--- config.mk ---
export PLATFORM = asap7
export DESIGN_NAME = register_file_mp
export DESIGN_NICKNAME = d
export VERILOG_FILES = /design/src/rtl/register_file_mp.sv
export SDC_FILE = /design/constraint.sdc
export NUM_CORES = 2
export LEC_CHECK = 0
export ABC_AREA = 1
export BUFFER_PORTS_ARGS = -buffer_cell BUFx2_ASAP7_75t_R
export CAP_MARGIN = 25
export CORE_MARGIN = 1
export CORE_UTILIZATION = 64
export CORNER = BC
export CTS_CLUSTER_DIAMETER = 10
export CTS_CLUSTER_SIZE = 25
export DETAILED_ROUTE_END_ITERATION = 10
export PLACE_DENSITY = 0.85
export SYNTH_ARGS = -nofsm -noshare
export SYNTH_HDL_FRONTEND = slang
export SYNTH_SLANG_ARGS = --single-unit
--- constraint.sdc ---
# times in ps, capacitances in fF
create_clock -name clk -period 350 [get_ports clk]
set_clock_uncertainty 20 [all_clocks]
set_input_delay 70 -clock clk [delete_from_list [all_inputs] [get_ports clk]]
set_output_delay 70 -clock clk [all_outputs]
set_load 1 [all_outputs]
--- src/rtl/register_file_mp.sv ---
// register_file_mp: parametrised multi-read, dual-write register file with a
// sequenced bulk-clear engine. Reads are combinational; port 1 wins over
// port 0 when both write the same address. Register 0 can be hardwired to
// zero through ZERO_REG. Write ports are blocked while the clear engine sweeps.
// Optional build macro: REGFILE_BYPASS_EN (forward same-cycle write data to
// matching read ports).
module register_file_mp #(
  parameter int DATA_WIDTH = 32,
  parameter int ADDR_WIDTH = 5,
  parameter int NUM_READ   = 2,
  parameter int ZERO_REG   = 1
) (
  input  logic                           clk,
  input  logic                           rst,
  input  logic [NUM_READ*ADDR_WIDTH-1:0] readReg,
  output logic [NUM_READ*DATA_WIDTH-1:0] readData,
  input  logic [ADDR_WIDTH-1:0]          writeReg_0,
  input  logic [DATA_WIDTH-1:0]          writeData_0,
  input  logic                           control_RegWrite_0,
  input  logic [ADDR_WIDTH-1:0]          writeReg_1,
  input  logic [DATA_WIDTH-1:0]          writeData_1,
  input  logic                           control_RegWrite_1,
  input  logic                           clr_start,
  output logic                           clr_busy,
  output logic                           clr_done
);

  localparam int DEPTH = 2 ** ADDR_WIDTH;

  typedef enum logic {
    IDLE  = 1'b0,
    CLEAR = 1'b1
  } state_t;

  state_t                  state_reg, state_next;
  logic [ADDR_WIDTH-1:0]   cnt_reg, cnt_next;
  logic [DATA_WIDTH-1:0]   mem_reg [DEPTH];

  logic is_idle;
  logic we0;
  logic we1;

  assign is_idle = (state_reg == IDLE);

  // A write is effective only in IDLE and never to a hardwired-zero register 0.
  assign we0 = control_RegWrite_0 && is_idle && ((ZERO_REG == 0) || (writeReg_0 != '0));
  assign we1 = control_RegWrite_1 && is_idle && ((ZERO_REG == 0) || (writeReg_1 != '0));

`ifdef REGFILE_BYPASS_EN
  logic fwd0;
  logic fwd1;
  // Forwarding reuses the effective enables, so it is already off during a clear.
  assign fwd0 = we0 && rst;
  assign fwd1 = we1 && rst;
`endif

  // Clear-engine state and sweep counter; reset aborts any sweep in progress.
  always_ff @(posedge clk) begin
    if (!rst) begin
      state_reg <= IDLE;
      cnt_reg   <= '0;
    end else begin
      state_reg <= state_next;
      cnt_reg   <= cnt_next;
    end
  end

  // Next-state logic: IDLE waits for clr_start, CLEAR sweeps DEPTH addresses once.
  always_comb begin
    state_next = state_reg;
    cnt_next   = cnt_reg;
    clr_busy   = 1'b0;
    clr_done   = 1'b0;
    case (state_reg)
      IDLE: begin
        cnt_next = '0;
        if (clr_start) begin
          state_next = CLEAR;
        end
      end
      CLEAR: begin
        clr_busy = 1'b1;
        cnt_next = cnt_reg + 1'b1;
        if (cnt_reg == {ADDR_WIDTH{1'b1}}) begin
          clr_done   = 1'b1;
          state_next = IDLE;
        end
      end
    endcase
  end

  // Storage update: reset zeroes all, a sweep zeroes one entry, else the write
  // ports commit with port 1 last so it wins on an address collision.
  always_ff @(posedge clk) begin
    if (!rst) begin
      for (int i = 0; i < DEPTH; i++) begin
        mem_reg[i] <= '0;
      end
    end else if (state_reg == CLEAR) begin
      mem_reg[cnt_reg] <= '0;
    end else begin
      if (we0) begin
        mem_reg[writeReg_0] <= writeData_0;
      end
      if (we1) begin
        mem_reg[writeReg_1] <= writeData_1;
      end
    end
  end

  for (genvar gi = 0; gi < NUM_READ; gi++) begin : g_read
    logic [ADDR_WIDTH-1:0] raddr;
    logic [DATA_WIDTH-1:0] rdata;

    assign raddr = readReg[gi*ADDR_WIDTH +: ADDR_WIDTH];

    // Combinational read with hardwired zero and optional write forwarding.
    always_comb begin
      rdata = mem_reg[raddr];
      if ((ZERO_REG != 0) && (raddr == '0)) begin
        rdata = '0;
      end
`ifdef REGFILE_BYPASS_EN
      else if (fwd1 && (raddr == writeReg_1)) begin
        rdata = writeData_1;
      end else if (fwd0 && (raddr == writeReg_0)) begin
        rdata = writeData_0;
      end
`endif
    end

    assign readData[gi*DATA_WIDTH +: DATA_WIDTH] = rdata;
  end

endmodule

==> results.yml <==
outcome:
  outcome: "complete, but fails checks"
  violations: "negative setup slack"
logic_synthesis:
  syn_nets: 10780
  synth-main-ff-cell: "DFFHQNx1"
  yosys_warnings: 1
  yosysSeqAreaShare_pct: 24.91
  ys_ff_latch: 998
  synthArstFlopShare_pct: 0
  synth_area_sq_um: 1168
  synth_area_leader_cell: "DFFHQNx1"
  synth_cells: 10690
  synth_area_per_cell_sq_um: 0.1093
  yosysMostFrequentCell: "NAND2x1"
  synth_top_area_share_pct: 24.91
  synth_cell_types: 34
  synthTopCellsByArea: "DFFHQNx1, AOI21x1, NAND2x1, NOR2x1, AO21x1"
  synth.top_cells.by_count: "NAND2x1, NOR2x1, AOI21x1"
power:
  swShare_pct: 31.03
  cellPowerDensity_nw_per_um2: 8635
  seq_power_share_pct: 40.1
  finalPower_uw: 11160
  pwr-share-comb_pct: 24.1
  leakagePower_uw: 0.8873
  p_int_uw: 7693
  p_clk_share_pct: 35.9
  power.switching_uw: 3461
  vdd_drop_max_uv: 7866
clock_network:
  clk_pin_slew_ps: 14
  clock_latency_ps: 82
  h-tree-depth: 2
  numCtsBuffers: 53
  clockBufferDepth: 3
  cts_tree: "done"
  cts_sinks: 998
  cts_root_buffer: "BUFx16f"
worst_setup_path:
  critPathRequiredTime_ps: 260
  critPathMaxStageDelay_ps: 39
  crit_chain: "BUFx12f -> BUFx6f -> NOR2x2 -> INVx3 -> BUFx12f -> OA211x2 -> NOR2x1 -> OAI21x1 -> NAND2x2 -> BUFx3"
  worstPathMaxFanout: 17
  cp-startpoint: "readReg[1]"
  critPathMostFrequentCell: "BUFx12f"
  rr_endpoint: "mem_reg[6][12]$_DFFE_PP_"
  crit_slowest_cell: "OA211x2"
  r2r_slack_ps: 12
  end_kind: "output port"
  cp_num_buf_inv: 5
  r2r.worst_path.cells: 12
  critPathTopFamily: "buffers and inverters"
  path_class: "in -> out"
  cp.arrival_ps: 297
  start_kind: "primary input"
  r2r_start: "state_reg$_SDFF_PN0_"
placement:
  dp_cells: 11220
  gp_congestion: 0.7183
  dp_hpwl_mm: 32.56
  io_buffer_count: 154
sta:
  slew_headroom_pct: 45.06
  slew_viol_final: 0
  hold_viol: 0
  layout_setup_ws_ps: -37.06
  hold_ws_ps: 11.65
  rsz0062_at_grt: "yes"
  tightest_slew_ps: 175.8
  finalSetupViolCount: 64
  fin_crit_ps: 387.1
  max_freq_ghz: 2.584
  fin_crit_sh_pct: 110.6
drt:
  drt_wl_total_mm: 44.13
  drt.antenna.violating_nets: 0
  wl_per_cell_um: 3.854
  via_per_inst: 9.199
  drc_errors: 0
  drt-initial-drc-count: 2696
  vias: 105300
  dr.pass1.iters: 6
min_path:
  hold_class: "in -> reg"
  hp-start: "rst"
  holdPathStages: 4
  hold-path-endpoint: "cnt_reg[0]$_SDFF_PN0_"
layout:
  fin_cells: 11450
  syn2layout_area_growth_pct: 10.61
  final_util_pct: 71.44
  fill_cells: 8142
  num_antenna_cells: 0
  fin_nets: 11110
  largest_reg_flops: 992
  drive_above_1_share_pct: 25.88
floorplanning:
  die_w_um: 44.72
  die_h_um: 44.72
  fp-row-count: 157
  ioPinCount: 155
  coreArea_sq_um: 1808
  die-area_sq_um: 2000
  initial_core_util_pct: 64.59
global_routing:
  grt_max_degree: 65
  grt_pass1_wl_mm: 58.96
  grt_pass1_vias: 91630
  overflow: 0
  track_usage_pct: 24.79
run:
  max_cap_violations: 0
==> placed cells by master (no fill, tap or decap), drive strengths merged <==
cell / n
AND2: 721
AND3: 402
AND4: 19
AO21: 1102
AO22: 8
AO221: 131
AO32: 17
AOI21: 1308
AOI211: 30
AOI22: 2
AOI221: 148
BUF: 1340
CKINVDC: 10
DFFHQN: 998
INV: 967
NAND2: 1535
NAND3: 16
NOR2: 1439
NOR3: 7
OA21: 379
OA211: 33
OAI21: 213
OAI22: 2
OR2: 232
==> power by group through the flow <==
stage	Sequential (uW)	Clock (uW)	Combinational [uW]
floorplan	4600	0	1770
global placement	4610	0	2390
detailed placement	4620	0	2410
CTS	4480	3920	2500
global route	4470	4040	2700
finish	4470	4000	2680
==> stage by stage <==
stage	setup TNS [ps]	area [sq um]	setup WS (ps)
finish	-913.6	1292	-37.06
global route	-783.7	1292	-23.42
CTS	-134.1	1273	-12.17
detailed placement	-802.5	1227	-25.31
global placement	-594.2	1227	-23.80
floorplan	0	1168	13.13
==> tightest hold or removal path, stage by stage <==
cell	delay [ps]
BUFx2	11
BUFx2	18
BUFx2	15
AND3x1	11
==> cells by family (layout without fill, tap and decap cells) <==
kind of cell	after synthesis	after routing	synth area share, %
buffers and inverters	1946	2317	10.04
AND/OR/NAND/NOR	4370	4371	32.98
flip-flops	998	998	24.91
AO/OA/AOI/OAI	3373	3373	32.06
==> routing by layer <==
layer | part of all wire (%) | wire (um) | vias to the layer above | GRT usage, %
M1 | - | - | 35330 | -
M7 | 0.55 | 243 | - | 0.6149
M4 | 21 | 9330 | 2877 | 10.75
M6 | 0.54 | 238 | 58 | 0.3459
M2 | 21 | 9432 | 53380 | 46.32
M3 | 45 | 19800 | 13480 | 47.58
M5 | 12 | 5088 | 231 | 17.63
==> timing repair <==
| item | in CTS | in global routing |
|---|---|---|
| setup endpoints to repair | 63 | 63 |
| pin swaps | 85 | 145 |
| endpoints found under the hold margin | 3 | 0 |
| setup buffers | 39 | 66 |
| resized for setup | 232 | 238 |
| hold buffers | 7 | 0 |
| cloned | 20 | 27 |
==> cell type report <==
class                      instances  area (sq um)  area share (%)
clock inverter                    24         4.943          0.3826
tap                              393         11.46          0.8870
multi-input combinational       7744         762.9           59.05
sequential                       998         291.0           22.53
clock buffer                      65         24.89           1.926
timing repair buffer            1275         153.8           11.90
inverter                         953         43.01           3.329
==> worst max path at each step <==
stage,end,cells past startpoint
global placement,readData[62],12
floorplan,readData[6],10
CTS,readData[1],7
finish,readData[1],10
detailed placement,readData[62],12
global route,readData[2],11
No activity file was read; power rests on OpenSTA's default activity.
